`src/rtl/fir3_out_serializer.sv`:
```
// Serializes 3-sample words from the 3-parallel FIR into a single-rate valid/ready stream.
// A small word FIFO absorbs bursts, and a sticky flag records any word lost to overflow.
module fir3_out_serializer #(
    parameter int unsigned NBIT = 8,
    parameter int unsigned AW   = 2
) (
    input  logic            CLK,
    input  logic            RST,
    input  logic            VIN,
    input  logic [NBIT-1:0] DIN3k,
    input  logic [NBIT-1:0] DIN3k1,
    input  logic [NBIT-1:0] DIN3k2,
    input  logic            READY,
    output logic [NBIT-1:0] DOUT,
    output logic            VOUT,
    output logic            FULL,
    output logic [AW:0]     LEVEL,
    output logic            OVF
);

    localparam int unsigned DEPTH = 1 << AW;
    localparam int unsigned WW    = 3 * NBIT;

    typedef enum logic [1:0] {
        LANE_0 = 2'd0,
        LANE_1 = 2'd1,
        LANE_2 = 2'd2
    } lane_t;

    lane_t           lane;
    lane_t           lane_nxt;
    logic [WW-1:0]   mem [DEPTH];
    logic [AW-1:0]   wr_ptr;
    logic [AW-1:0]   rd_ptr;
    logic [AW:0]     level;
    logic            ovf;
    logic            xfer;
    logic            pop;
    logic            push;
    logic [WW-1:0]   head;
    logic [NBIT-1:0] lane_data;

    assign xfer = VOUT & READY;
    assign pop  = xfer & (lane == LANE_2);
    // A pop in the same cycle frees the head slot, so a full FIFO can still accept.
    assign push = VIN & ((level < (AW+1)'(DEPTH)) | pop);

    // Lane is packed with sample 3k in the low bits.
    always_ff @(posedge CLK) begin
        if (push) begin
            mem[wr_ptr] <= {DIN3k2, DIN3k1, DIN3k};
        end
    end

    always_ff @(posedge CLK or posedge RST) begin
        if (RST) begin
            wr_ptr <= '0;
            rd_ptr <= '0;
            level  <= '0;
            ovf    <= 1'b0;
        end else begin
            if (push) begin
                wr_ptr <= wr_ptr + AW'(1);
            end
            if (pop) begin
                rd_ptr <= rd_ptr + AW'(1);
            end
            level <= level + (AW+1)'(push) - (AW+1)'(pop);
            if (VIN & ~push) begin
                ovf <= 1'b1;
            end
        end
    end

    // Lane counter state register
    always_ff @(posedge CLK or posedge RST) begin
        if (RST) begin
            lane <= LANE_0;
        end else begin
            lane <= lane_nxt;
        end
    end

    always_comb begin
        lane_nxt = lane;
        if (xfer) begin
            case (lane)
                LANE_0:  lane_nxt = LANE_1;
                LANE_1:  lane_nxt = LANE_2;
                LANE_2:  lane_nxt = LANE_0;
                default: lane_nxt = LANE_0;
            endcase
        end
    end

    // Outputs derive from registered state only; no input-to-output path.
    always_comb begin
        head      = mem[rd_ptr];
        lane_data = '0;
        case (lane)
            LANE_0:  lane_data = head[NBIT-1:0];
            LANE_1:  lane_data = head[2*NBIT-1:NBIT];
            LANE_2:  lane_data = head[3*NBIT-1:2*NBIT];
            default: lane_data = '0;
        endcase
    end

    assign VOUT  = (level != '0);
    assign DOUT  = VOUT ? lane_data : '0;
    assign FULL  = (level == (AW+1)'(DEPTH));
    assign LEVEL = level;
    assign OVF   = ovf;

endmodule

```
`config.mk`:
```
export PLATFORM = asap7
export DESIGN_NAME = fir3_out_serializer
export DESIGN_NICKNAME = d
export VERILOG_FILES = /design/src/rtl/fir3_out_serializer.sv
export SDC_FILE = /design/constraint.sdc
export NUM_CORES = 1
export LEC_CHECK = 0
export ABC_AREA = 1
export BUFFER_PORTS_ARGS = -buffer_cell BUFx2_ASAP7_75t_R
export CORE_ASPECT_RATIO = 1.4
export CORE_UTILIZATION = 61
export CORNER = TC
export DETAILED_ROUTE_END_ITERATION = 10
export PLACE_DENSITY_LB_ADDON = 0.2
export SYNTH_ARGS = -nofsm -noshare
export SYNTH_HDL_FRONTEND = slang
export SYNTH_SLANG_ARGS = --single-unit
```
`constraint.sdc`:
```
# times in ps, capacitances in fF
create_clock -name CLK -period 323 [get_ports CLK]
set_input_delay 32.3 -clock CLK [delete_from_list [all_inputs] [get_ports CLK]]
set_output_delay 32.3 -clock CLK [all_outputs]
set_load 1 [all_outputs]
```
After elaboration in Yosys (flattened, before gate mapping). Memories as Yosys holds them, arrays and structs flattened. Index checks and enable logic that the tools add are counted.

Flip-flop bits (word level): 10. Bits in latches: 0. Memory bits (writable): 96. Bits in read-only memories: 0. Bits of input ports: 28. Output and inout port bits: 14. Logic and storage cells: 27. Memories: 1.

$add $sub $neg: 4. $mul: 0. Divide/modulo/power cells: 0. $lt $le $gt $ge: 1. Equality and inequality tests: 3. Shift-type cells: 0. Mux-type cells: 5. Bitwise operators: 6. Reduce and logical (&&, ||, !) cells: 2.

Memories: mem (depth 4, bits a word 24, rd ports 1, clocked after memory_dff 0, write ports 1, RTL line 32) `logic [WW-1:0] mem [DEPTH];`.

Operators by type and width (number): case mux 8 bit (3 select lines) (1); two-way mux 8 bit (1); adder 2 x 1 -> 2 bit, second input constant (2); AND 1 bit (4); case mux 2 bit (2 select lines) (1); adder 3 x 1 -> 3 bit (1); equality test 3 bit, second input constant (1); less-than comparator 3 bit, second input constant (1); nonzero test 3 bit (1); subtractor 3 x 1 -> 3 bit (1); equality test 2 x 1 -> 1 bit, second input constant (1); equality test 2 bit, second input constant (1); logical NOT 2 bit (1); two-way mux 1 bit (2); inverter 1 bit (1); bitwise OR 1 bit (1).

Depth between registers and ports, before layout. Gate-level depths: netlist of the first run.

Depth in word-level cells: 7. Depth in mapped cells: 9.

Worst setup path after synthesis of the first run. No wires, ideal clock.

Path type: register to register. From: register level[2] (netlist: LEVEL[2]). To: memory mem[2][13] (netlist bit). Setup time: 20.5 ps. Arrival time: 285.5 ps. Path slack: 17.1 ps. Cell stages (with the launch flop): 9. Buffers on the path: 2. Period minus slack after synthesis: 305.9 ps. Path through: DFFASRHQNx1 > NAND2x1 > OAI21x1 > OAI21x1 > AND2x4 > BUFx12f > BUFx6f > AOI21x1 > NOR2x2.

Cells in the longest elaborated chain, start to end: 7. Elaborated cells between the ends (all ways): 8.

Ends and longest elaborated chain: start: declaration (RTL line 35) `logic [AW:0] level;`; start signal: assignment (RTL line 68) `level <= level + (AW+1)'(push) - (AW+1)'(pop);`; nonzero test 3 bit (RTL line 108) `assign VOUT = (level != '0);`; AND 1 bit (RTL line 43) `assign xfer = VOUT & READY;`; AND 1 bit (RTL line 44) `assign pop = xfer & (lane == LANE_2);`; bitwise OR 1 bit (*) (RTL line 46) `assign push = VIN & ((level < (AW+1)'(DEPTH)) | pop);`; AND 1 bit (*) (RTL line 46); two-way mux 1 bit (*) (RTL line 50) `if (push) begin`; two-way mux 1 bit (not written as such) (*) (RTL line 51) `mem[wr_ptr] <= {DIN3k2, DIN3k1, DIN3k};`; end: declaration (RTL line 32).

Mark *: on every way between the ends. The rest lies on a longest branch, timed or not.

Worst setup path after layout of the first run.
From: register rd_ptr[1]. To: output DOUT[6].

Cells in the longest elaborated chain, start to end: 3.

Ends and longest elaborated chain: start: declaration (RTL line 34) `logic [AW-1:0] rd_ptr;`; start signal: assignment (RTL line 66) `rd_ptr <= rd_ptr + AW'(1);`; memory (4 x 24 bit); case mux 8 bit (3 select lines) (RTL line 100) `case (lane)`; two-way mux 8 bit (RTL line 109) `assign DOUT = VOUT ? lane_data : '0;`; end: declaration (RTL line 14) `output logic [NBIT-1:0] DOUT,`.

No other way between the ends.

==> results of run 1 <==
-- layout make-up --
type,count,area [um^2]
tie,10,0.437
timing repair buffer,105,9.84
inverter,113,5.06
tap,104,3.03
fill,778,42.6
sequential,106,31.8
clock inverter,4,0.350
multi-input combinational,463,47.0
clock buffer,12,1.68
-- power by group through the flow --
stage | combinational [mW] | sequential [mW] | clock [mW]
after floorplan | 1.19 | 0.853 | 0
after global placement | 1.36 | 0.858 | 0
after detailed placement | 1.38 | 0.860 | 0
after CTS | 1.48 | 0.840 | 0.242
after global routing | 1.56 | 0.851 | 0.252
final | 1.48 | 0.840 | 0.241
-- worst max-delay path by stage --
stage / to / depth (start not counted) / slack [ps] / startpoint
after floorplan: mem[2][13]$_DFFE_PP_ / 8 / 17 / LEVEL[2]$_DFF_PP0_
after global placement: LEVEL[2]$_DFF_PP0_ / 10 / 32 / lane[0]$_DFFE_PP0P_
after detailed placement: LEVEL[1]$_DFF_PP0_ / 9 / 22 / lane[0]$_DFFE_PP0P_
after CTS: DOUT[7] / 9 / -28 / rd_ptr[1]$_DFFE_PP0P_
after global routing: DOUT[7] / 9 / -41 / rd_ptr[1]$_DFFE_PP0P_
final: DOUT[6] / 9 / -27 / rd_ptr[1]$_DFFE_PP0P_
-- cell usage after synthesis, drive strengths merged --
master,count,area (um^2)
NOR2,208,18.4
AOI21,120,14.0
INV,113,5.03
DFFHQN,96,28.0
BUF,44,4.26
AO21,42,3.67
OAI21,37,4.32
OA21,33,3.37
DFFASRHQN,10,3.79
NAND3,8,1.41
NAND2,4,0.350
AND2,3,0.321
XOR2,3,0.481
AND3,2,0.175
FA,1,0.204
MAJ,1,0.131
NOR3,1,0.160
TIEHI,1,0.0437
-- state kept, by name, indices dropped and copies added, names as in the netlist --
name    count
OVF         1
lane        2
LEVEL       3
mem        96
rd_ptr      2
wr_ptr      2
-- critical path: cells and delay by family (launching register included) --
family / cells / cell delay (ps)
buffers and inverters: 4 / 87
AO/OA/AOI/OAI: 4 / 70
flip-flops: 1 / 72
AND/OR/NAND/NOR: 1 / 19
-- cell families (layout without fill, tap and decap cells) --
| logic type | after synthesis | in the layout |
|---|---|---|
| DFF | 106 | 106 |
| buffers and inverters | 157 | 234 |
| AOI/OAI and AO/OA | 232 | 232 |
| other | 1 | 10 |
| xor gates and xnor gates | 3 | 3 |
| adders and majority gates | 2 | 2 |
| and+or+nand+nor | 226 | 226 |
-- through the flow --
step	hold slack (ps)	TNS, ps	power [mW]	setup slack (ps)	cell area [um^2]
floorplan	31.9	0	2.04	17.1	88.5
global placement	53.6	0	2.22	32.0	93.0
detailed placement	55.9	0	2.24	22.0	93.0
CTS	2.51	-202	2.56	-27.9	99.0
global route	1.81	-302	2.66	-41.1	99.1
finish	2.94	-194	2.56	-26.6	99.1
-- timing repair --
item                       CTS  global route
pin swaps                   14             9
cloned                       3             0
setup buffers                9             0
hold buffers                26             0
setup endpoints to repair    8             8
resized for setup           33             2
hold endpoints to repair   106             0
-- layer usage --
| metal | vias up | wire, um |
|---|---|---|
| M1 | 2419 | - |
| M2 | 3287 | 607 |
| M3 | 367 | 940 |
| M4 | 47 | 178 |
| M5 | 0 | 54 |
| M6 | 0 | 0 |
| M7 | - | 0 |
==> results.cfg, run 1 <==
[outcome]
status = finished, violations left
violated_checks = setup timing

[drt]
drc = 0
drt_first_pass_iters = 3
total_routed_length_um = 1780
vias_per_cell = 6.67
antenna_violating_nets_post_route = 0
initialDrtViolationCount = 79
detail_route.wl_per_cell_um = 1.94
vias = 6120

[grt]
grt_most_used_layer = M3
grt_util_m3 = 0.253
track_usage = 0.114
first_global_vias = 5890
grt.overflow.total = 0
global_route.usage.m2 = 0.251
grt_max_degree = 41
m4_track_utilization_from_global_routing = 0.0186
grt_pass1_wl_um = 2890

[yosys]
synth.ff_latch_count = 106
syn-cell-area_um2 = 88.1
parity_gate_share_of_the_synthesized_area_counting_xor_and_xnor_cells = 0.00546
synth_cells = 727
synthSimpleGateAreaFrac = 0.236
yosys.area_share.adder = 0.00381
synth_compound_area_frac = 0.288
ys_warn_count = 1
dominant_combinational_cell_family_by_area_after_synthesis = compound AO/OA/AOI/OAI gates
post_synth.cell_area_avg_um2 = 0.121
netlist-cell-type-count = 27
seq_area_frac_synth = 0.361

[min_path]
holdCritPathClass = input pin to register
hold_end = OVF$_DFFE_PP0P_
hold_path.startpoint = READY
min_delay_path_depth = 4

[setup_path]
startpoint_type = register
crit_top_cell = AOI21x1
setup.reg_to_reg.worst_slack_ps = 19
crit_fanout = 7
critical_path_arrival_ps = 317
critical_path.reg2reg.startpoint = lane[0]$_DFFE_PP0P_
criticalPathCategory = register to primary output
data_required_critical_path_ps = 291
max_stage_delay_ps = 72
timing.critical_path.slowest_stage_cell = DFFASRHQNx1
timing.reg2reg.worst_path_depth = 10
crit_chain = INVx2 -> BUFx6f -> BUFx12f -> OA21x2 -> OAI21x1 -> AOI21x1 -> NOR2x1 -> AOI21x1 -> BUFx3
timing.critical_path.to_type = primary output
worstReg2RegEnd = LEVEL[2]$_DFF_PP0_

[die]
core.rowCount = 52
die_w_um = 12.2
initial_core_util = 0.621
design.die.area_um2 = 197
die_h_um = 16.2
floorplan.core_area_um2 = 142
ios = 42

[clocking]
ctsLongestPathBuffers = 2
cts_tree = done
source_to_sink_clock_delay_at_the_later_pin_of_the_worst_skew_pair_ps = 67
cts-htree-levels = 3
clock_transition_at_the_registers_of_the_reported_paths_ps = 32
cts_num_sinks = 106
ctsRootBufferMaster = BUFx4
num_cts_buffers = 9

[final_layout]
most-common-layout-cells = NOR2x1, AOI21x1, INVx1
syn_to_final_growth_pct = 12.6
layout_commonest_cell = NOR2x1
fin_nets = 837
utilization = 0.699
layout.cells.non_filler = 917
post_route_cells_drive_above_1_share = 0.210
num_antenna_cells = 0

[power]
seqPwrFrac = 0.328
internal-power_mw = 1.44
power.switching_fraction = 0.439
power.combinational.fraction = 0.578
worst_vdd_ir_mv = 14.9
p_switching_mw = 1.13
static-leakage-power_nw = 72.9
power.share.clock = 0.094
cellPowerDensity_nw_per_um2 = 25800

[sta]
final_period_minus_worst_setup_slack_ps = 350
max_slew_margin = 0.580
final_min_period_over_clock_period = 1.08
timing_max_transition_violations_final = 0
worst_slew_pin_slew_ps = 134
rsz_0062_raised_after_global_routing = true
finalHoldViolCount = 0
finalSetupViolCount = 8
achievable-frequency_mhz = 2860
postLayoutSetupSlackWorst_ps = -26.6
fin_worst_skew_ps = 4.94

[flow_run]
max_cap_violations = 0

[placed_design]
buffer_ports.inserted = 41
detailed_place_hpwl_um = 1160
place_congestion = 0.570
dp_cells = 863
(Power assumes the default switching activity.)
==> run 2: changes to the inputs <==
ABC_AREA = default   (was 1)
SKIP_CTS_REPAIR_TIMING = 1   (was default)
==> run 2 against run 1 <==
The run still ends with setup timing unresolved. Clock skew down 0.51 ps. Register-to-register slack improved by 9.6 ps. Routed wire length decreased by 2.6%. Global-route usage shrank 0.24 points. Die area decreased by 9.5%. Critical path type unchanged. Highest routed layer unchanged.
==> results.cfg, run 2 <==
[outcome]
violated_checks = setup timing
status = finished, violations left

[setup_path]
worstReg2RegEnd = LEVEL[2]$_DFF_PP0_
critical_path.reg2reg.startpoint = LEVEL[0]$_DFF_PP0_
timing.reg2reg.worst_path_depth = 7
criticalPathCategory = register to primary output
crit_chain = BUFx6f -> BUFx16f -> NAND2x1 -> OA211x2 -> OR3x1 -> AO32x1 -> BUFx2
timing.critical_path.to_type = primary output
crit_fanout = 25
max_stage_delay_ps = 63
setup.reg_to_reg.worst_slack_ps = 29
critical_path_arrival_ps = 328
startpoint_type = register
data_required_critical_path_ps = 291
timing.critical_path.slowest_stage_cell = DFFASRHQNx1

[flow_run]
max_cap_violations = 0

[drt]
drt_first_pass_iters = 4
initialDrtViolationCount = 125
route.m3.wl_um = 942
vias = 5860
detail_route.wl_per_cell_um = 2.21
top_layer_used = M5
routed-wl-m4_um = 185
total_routed_length_um = 1730
vias_per_cell = 7.47
wirelength_m2_um = 556
antenna_violating_nets_post_route = 0
drc = 0

[yosys]
synth_cells = 615
seq_area_frac_synth = 0.406
most_numerous_cell_types_in_the_synthesized_netlist = INVx1, DFFHQNx1, NAND2x1
synth.ff_latch_count = 106
synth_top_cell_by_area = DFFHQNx1
post-synth-top-count-cell = INVx1
synth_top_flop_cell = DFFHQNx1
synth.top_cells.by_area = DFFHQNx1, NAND2x1, OAI22x1, AO21x1, AND4x1
post_synth.cell_area_avg_um2 = 0.127
ys_warn_count = 1
syn-cell-area_um2 = 78.4
netlist-cell-type-count = 30
async_reset_ff_frac = 0.0943
yosys_top_cell_area_share = 0.357

[sta]
final_period_minus_worst_setup_slack_ps = 360
final.hold.worst_slack_ps = 5.52
worst_slew_pin_slew_ps = 146
achievable-frequency_mhz = 2780
finalSetupViolCount = 8
rsz_0062_raised_after_global_routing = true
max_slew_margin = 0.545
finalHoldViolCount = 0
final_min_period_over_clock_period = 1.11
postLayoutSetupSlackWorst_ps = -37.0
timing_max_transition_violations_final = 0
fin_worst_skew_ps = 4.43

[final_layout]
largest_reg_flops = 96
fill_cells = 668
largest-register = mem
syn_to_final_growth_pct = 11.3
most-common-layout-cells = INVx1, DFFHQNx1, NAND2x1
fin_nets = 710
post_route_cells_drive_above_1_share = 0.245
finalInstanceArea_um2 = 87.3
utilization = 0.694
layout_commonest_cell = INVx1
num_antenna_cells = 0

[die]
die_w_um = 11.6
ios = 42
initial_core_util = 0.623
floorplan.core_area_um2 = 126
core.rowCount = 49
die_h_um = 15.4
design.die.area_um2 = 178

[min_path]
min_delay_path_depth = 4
hold_path.startpoint = DIN3k[7]
hold_end = mem[1][7]$_DFFE_PP_
holdCritPathClass = input pin to register

[grt]
first_global_vias = 5252
grt.overflow.total = 0
grt_max_degree = 99
grt_pass1_wl_um = 2590
track_usage = 0.112

[power]
power.combinational.fraction = 0.517
power.switching_fraction = 0.388
internal-power_mw = 1.39
worst_vdd_ir_mv = 9.94
seqPwrFrac = 0.383
power.share.clock = 0.100
p_switching_uw = 883
cellPowerDensity_nw_per_um2 = 26100
static-leakage-power_nw = 67.4

[clocking]
source_to_sink_clock_delay_at_the_later_pin_of_the_worst_skew_pair_ps = 66
ctsLongestPathBuffers = 2
ctsRootBufferMaster = BUFx4
cts_tree = done
cts-htree-levels = 3
num_cts_buffers = 9
clock_transition_at_the_registers_of_the_reported_paths_ps = 31
cts_num_sinks = 106

[placed_design]
place_congestion = 0.579
detailed_place_hpwl_um = 1110
buffer_ports.inserted = 41
postPlaceCellArea_um2 = 82.4
## run 2: metrics by stage
step	TNS (ps)	instances	setup WS (ps)	power [mW]
2_1_floorplan	0	624	27.7	1.83
3_3_place_gp	0	737	40.7	1.99
3_5_place_dp	0	737	31.9	2.00
4_1_cts	-297	753	-39.7	2.21
5_1_grt	-324	784	-42.5	2.34
6_report	-274	784	-37.0	2.28
## run 2: worst max-delay path by stage
stage                                      from                 end
after floorplan              LEVEL[1]$_DFF_PP0_  LEVEL[2]$_DFF_PP0_
after global placement    rd_ptr[0]$_DFFE_PP0P_             DOUT[0]
after detailed placement     LEVEL[0]$_DFF_PP0_  LEVEL[2]$_DFF_PP0_
after CTS                 rd_ptr[0]$_DFFE_PP0P_             DOUT[2]
after global routing      rd_ptr[0]$_DFFE_PP0P_             DOUT[6]
final                     rd_ptr[0]$_DFFE_PP0P_             DOUT[7]
## run 2: worst max-delay path: cells and delay by family (launching register included)
kind | cells | cell delay [ps]
buffers and inverters | 3 | 75
AOI/OAI and AO/OA | 2 | 69
DFF | 1 | 63
and+or+nand+nor | 2 | 46
## run 2: area by class of cell
| cell class | count | area [um^2] | area share |
|---|---|---|---|
| Multi-Input combinational cell | 352 | 36.8 | 0.421 |
| Sequential cell | 106 | 31.8 | 0.364 |
| Timing Repair Buffer | 99 | 8.95 | 0.103 |
| Inverter | 103 | 4.58 | 0.0525 |
| Tap cell | 98 | 2.86 | 0.0327 |
| Clock buffer | 14 | 1.72 | 0.0197 |
| Tie cell | 10 | 0.437 | 0.00501 |
| Clock inverter | 2 | 0.175 | 0.00200 |
## run 2: layer usage
metal | global-route usage | vias up
M7 | 0 | -
M6 | 0 | 0
M5 | 0.0261 | 0
M4 | 0.0216 | 59
M3 | 0.253 | 427
M2 | 0.238 | 3159
M1 | - | 2215
## run 2: cell families after synthesis
family,synth area share
other,0.000558
AOI/OAI and AO/OA,0.241
xor gates and xnor gates,0.00856
buffers and inverters,0.126
adders and majority gates,0.00428
DFF,0.406
and+or+nand+nor,0.214
## run 2: power groups by stage
stage               combinational, mW  sequential, mW  clock, mW
floorplan                       0.954           0.877          0
global placement                 1.10           0.887          0
detailed placement               1.11           0.892          0
CTS                              1.11           0.872      0.228
global route                     1.22           0.884      0.237
finish                           1.18           0.872      0.228
==> run 3: changes to the inputs <==
--- a/constraint.sdc
+++ b/constraint.sdc
@@ -4,2 +4,2 @@
 set_output_delay 32.3 -clock CLK [all_outputs]
-set_load 1 [all_outputs]
+set_load 2 [all_outputs]
==> run 3 against run 2 <==
The run still ends with setup timing unresolved. Largest cell class unchanged. Clock skew increased by 0.96 ps. Critical path depth up 1. Sequential cell count unchanged. Final cell count stayed put. Setup slack lost 2.4 ps. Routed wire length grew 0.69%. Power up 4.0%. Non-clock buffer count is the same. Global-route usage about the same. Sequential power about the same. Critical path type unchanged. Maximum frequency shrank 0.68%. Clock-buffer cell count is the same.
==> results.cfg, run 3 (same netlist as run 2, synthesis figures left out) <==
[die]
design.die.area_um2 = 178
die_h_um = 15.4
die_w_um = 11.6
floorplan.core_area_um2 = 126
initial_core_util = 0.623
core.rowCount = 49
ios = 42

[placed_design]
dp_cells = 736
place_congestion = 0.572
detailed_place_hpwl_um = 1100
dp_slack_ps = 33.7
buffer_ports.inserted = 41

[power]
power.combinational.fraction = 0.509
cellPowerDensity_nw_per_um2 = 26900
seqPwrFrac = 0.369
static-leakage-power_nw = 68.9
worst_vdd_ir_mv = 10.0
post-layout-total-power_mw = 2.37
power.switching_fraction = 0.385
power.share.clock = 0.122
internal-power_mw = 1.46
p_switching_uw = 912

[min_path]
holdCritPathClass = input pin to register
min_delay_path_depth = 4
hold_end = mem[1][9]$_DFFE_PP_
hold_path.startpoint = DIN3k1[1]

[setup_path]
critical_path_arrival_ps = 330
criticalPathCategory = register to primary output
max_stage_delay_ps = 63
crit_fanout = 24
worstReg2RegEnd = LEVEL[2]$_DFF_PP0_
crit_chain = BUFx6f -> BUFx6f -> BUFx16f -> NAND2x1 -> OA211x2 -> OR3x1 -> AO32x1 -> BUFx3
timing.critical_path.to_type = primary output
timing.critical_path.slowest_stage_cell = DFFASRHQNx1
timing.reg2reg.worst_path_depth = 7
setup.reg_to_reg.worst_slack_ps = 30
critical_path.reg2reg.startpoint = LEVEL[0]$_DFF_PP0_
startpoint_type = register
crit_top_cell = BUFx6f
data_required_critical_path_ps = 291

[clocking]
clock_transition_at_the_registers_of_the_reported_paths_ps = 32
num_cts_buffers = 9
ctsRootBufferMaster = BUFx4
cts_tree = done
cts-htree-levels = 3
ctsLongestPathBuffers = 2
cts_num_sinks = 106
source_to_sink_clock_delay_at_the_later_pin_of_the_worst_skew_pair_ps = 68

[drt]
vias = 5845
detail_route.wl_per_cell_um = 2.23
route.m3.wl_um = 969
drc = 0
drt_first_pass_iters = 4
routed-wl-m4_um = 179
total_routed_length_um = 1750
initialDrtViolationCount = 138
wirelength_m2_um = 562
vias_per_cell = 7.46
antenna_violating_nets_post_route = 0

[sta]
worst_slew_pin_slew_ps = 145
final_period_minus_worst_setup_slack_ps = 362
fin_worst_skew_ps = 5.39
finalSetupViolCount = 8
timing_max_transition_violations_final = 0
final_min_period_over_clock_period = 1.12
finalHoldViolCount = 0
rsz_0062_raised_after_global_routing = true
max_slew_margin = 0.548
achievable-frequency_mhz = 2760
postLayoutSetupSlackWorst_ps = -39.4

[final_layout]
num_antenna_cells = 0
syn_to_final_growth_pct = 12.4
largest-register = mem
layout.cells.non_filler = 784
layout_commonest_cell = INVx1
most-common-layout-cells = INVx1, DFFHQNx1, NAND2x1
post_route_cells_drive_above_1_share = 0.245
fill_cells = 654
largest_reg_flops = 96
fin_nets = 710

[grt]
track_usage = 0.112
grt_pass1_wl_um = 2570
grt_max_degree = 99
grt.overflow.total = 0
first_global_vias = 5112

[outcome]
violated_checks = setup timing
status = finished, violations left

[flow_run]
max_cap_violations = 0
-- run 3: cell types whose count changed in the layout (fill, tap and decap cells not counted) --
cell and delta:
BUFx3 +3, BUFx24 +2, BUFx6f +1, INVx6 +1, BUFx4f -1, INVx5 -1, BUFx2 -5
-- run 3: cell type report --
type / instances / area, um^2 / area share
multi-input combinational: 352 / 36.8 / 0.417
sequential: 106 / 31.8 / 0.361
timing repair buffer: 99 / 9.07 / 0.103
inverter: 103 / 4.58 / 0.0520
tap: 98 / 2.86 / 0.0324
clock buffer: 14 / 2.41 / 0.0273
tie: 10 / 0.437 / 0.00497
clock inverter: 2 / 0.190 / 0.00215
-- run 3: through the flow --
step                       util  TNS, ps  hold WS, ps  instance area, um^2
final                     0.701     -300         4.22                 88.1
after global routing      0.701     -359         2.02                 88.1
after CTS                 0.675     -334        -21.6                 84.9
after detailed placement  0.654        0         52.1                 82.3
after global placement    0.654        0         51.8                 82.3
after floorplan               -        0         31.9                 78.8
-- run 3: critical path, delay by kind of cell, from the launching register on --
family | cells | cell delay, ps
buffers and inverters | 4 | 88
AOI/OAI and AO/OA | 2 | 66
DFF | 1 | 63
and+or+nand+nor | 2 | 39
-- run 3: worst max-delay path by stage --
stage | start | to | cells past startpoint
after floorplan | LEVEL[1]$_DFF_PP0_ | LEVEL[2]$_DFF_PP0_ | 8
after global placement | rd_ptr[0]$_DFFE_PP0P_ | DOUT[1] | 6
after detailed placement | rd_ptr[0]$_DFFE_PP0P_ | DOUT[5] | 6
after CTS | rd_ptr[0]$_DFFE_PP0P_ | DOUT[1] | 6
after global routing | rd_ptr[0]$_DFFE_PP0P_ | DOUT[4] | 8
final | rd_ptr[0]$_DFFE_PP0P_ | DOUT[4] | 8
-- run 3: metal layers --
| metal | up-vias | global-route usage | share of wire |
|---|---|---|---|
| M7 | - | 0 | 0 |
| M6 | 0 | 0 | 0 |
| M5 | 0 | 0.0282 | 0.020 |
| M4 | 45 | 0.0219 | 0.10 |
| M3 | 419 | 0.255 | 0.55 |
| M2 | 3167 | 0.234 | 0.32 |
| M1 | 2214 | - | - |
-- run 3: power groups by stage --
stage / combinational, mW / clock (mW) / sequential [mW]
detailed placement: 1.13 / 0 / 0.893
global placement: 1.11 / 0 / 0.888
global route: 1.25 / 0.298 / 0.885
CTS: 1.13 / 0.288 / 0.874
finish: 1.21 / 0.289 / 0.874
floorplan: 0.972 / 0 / 0.877
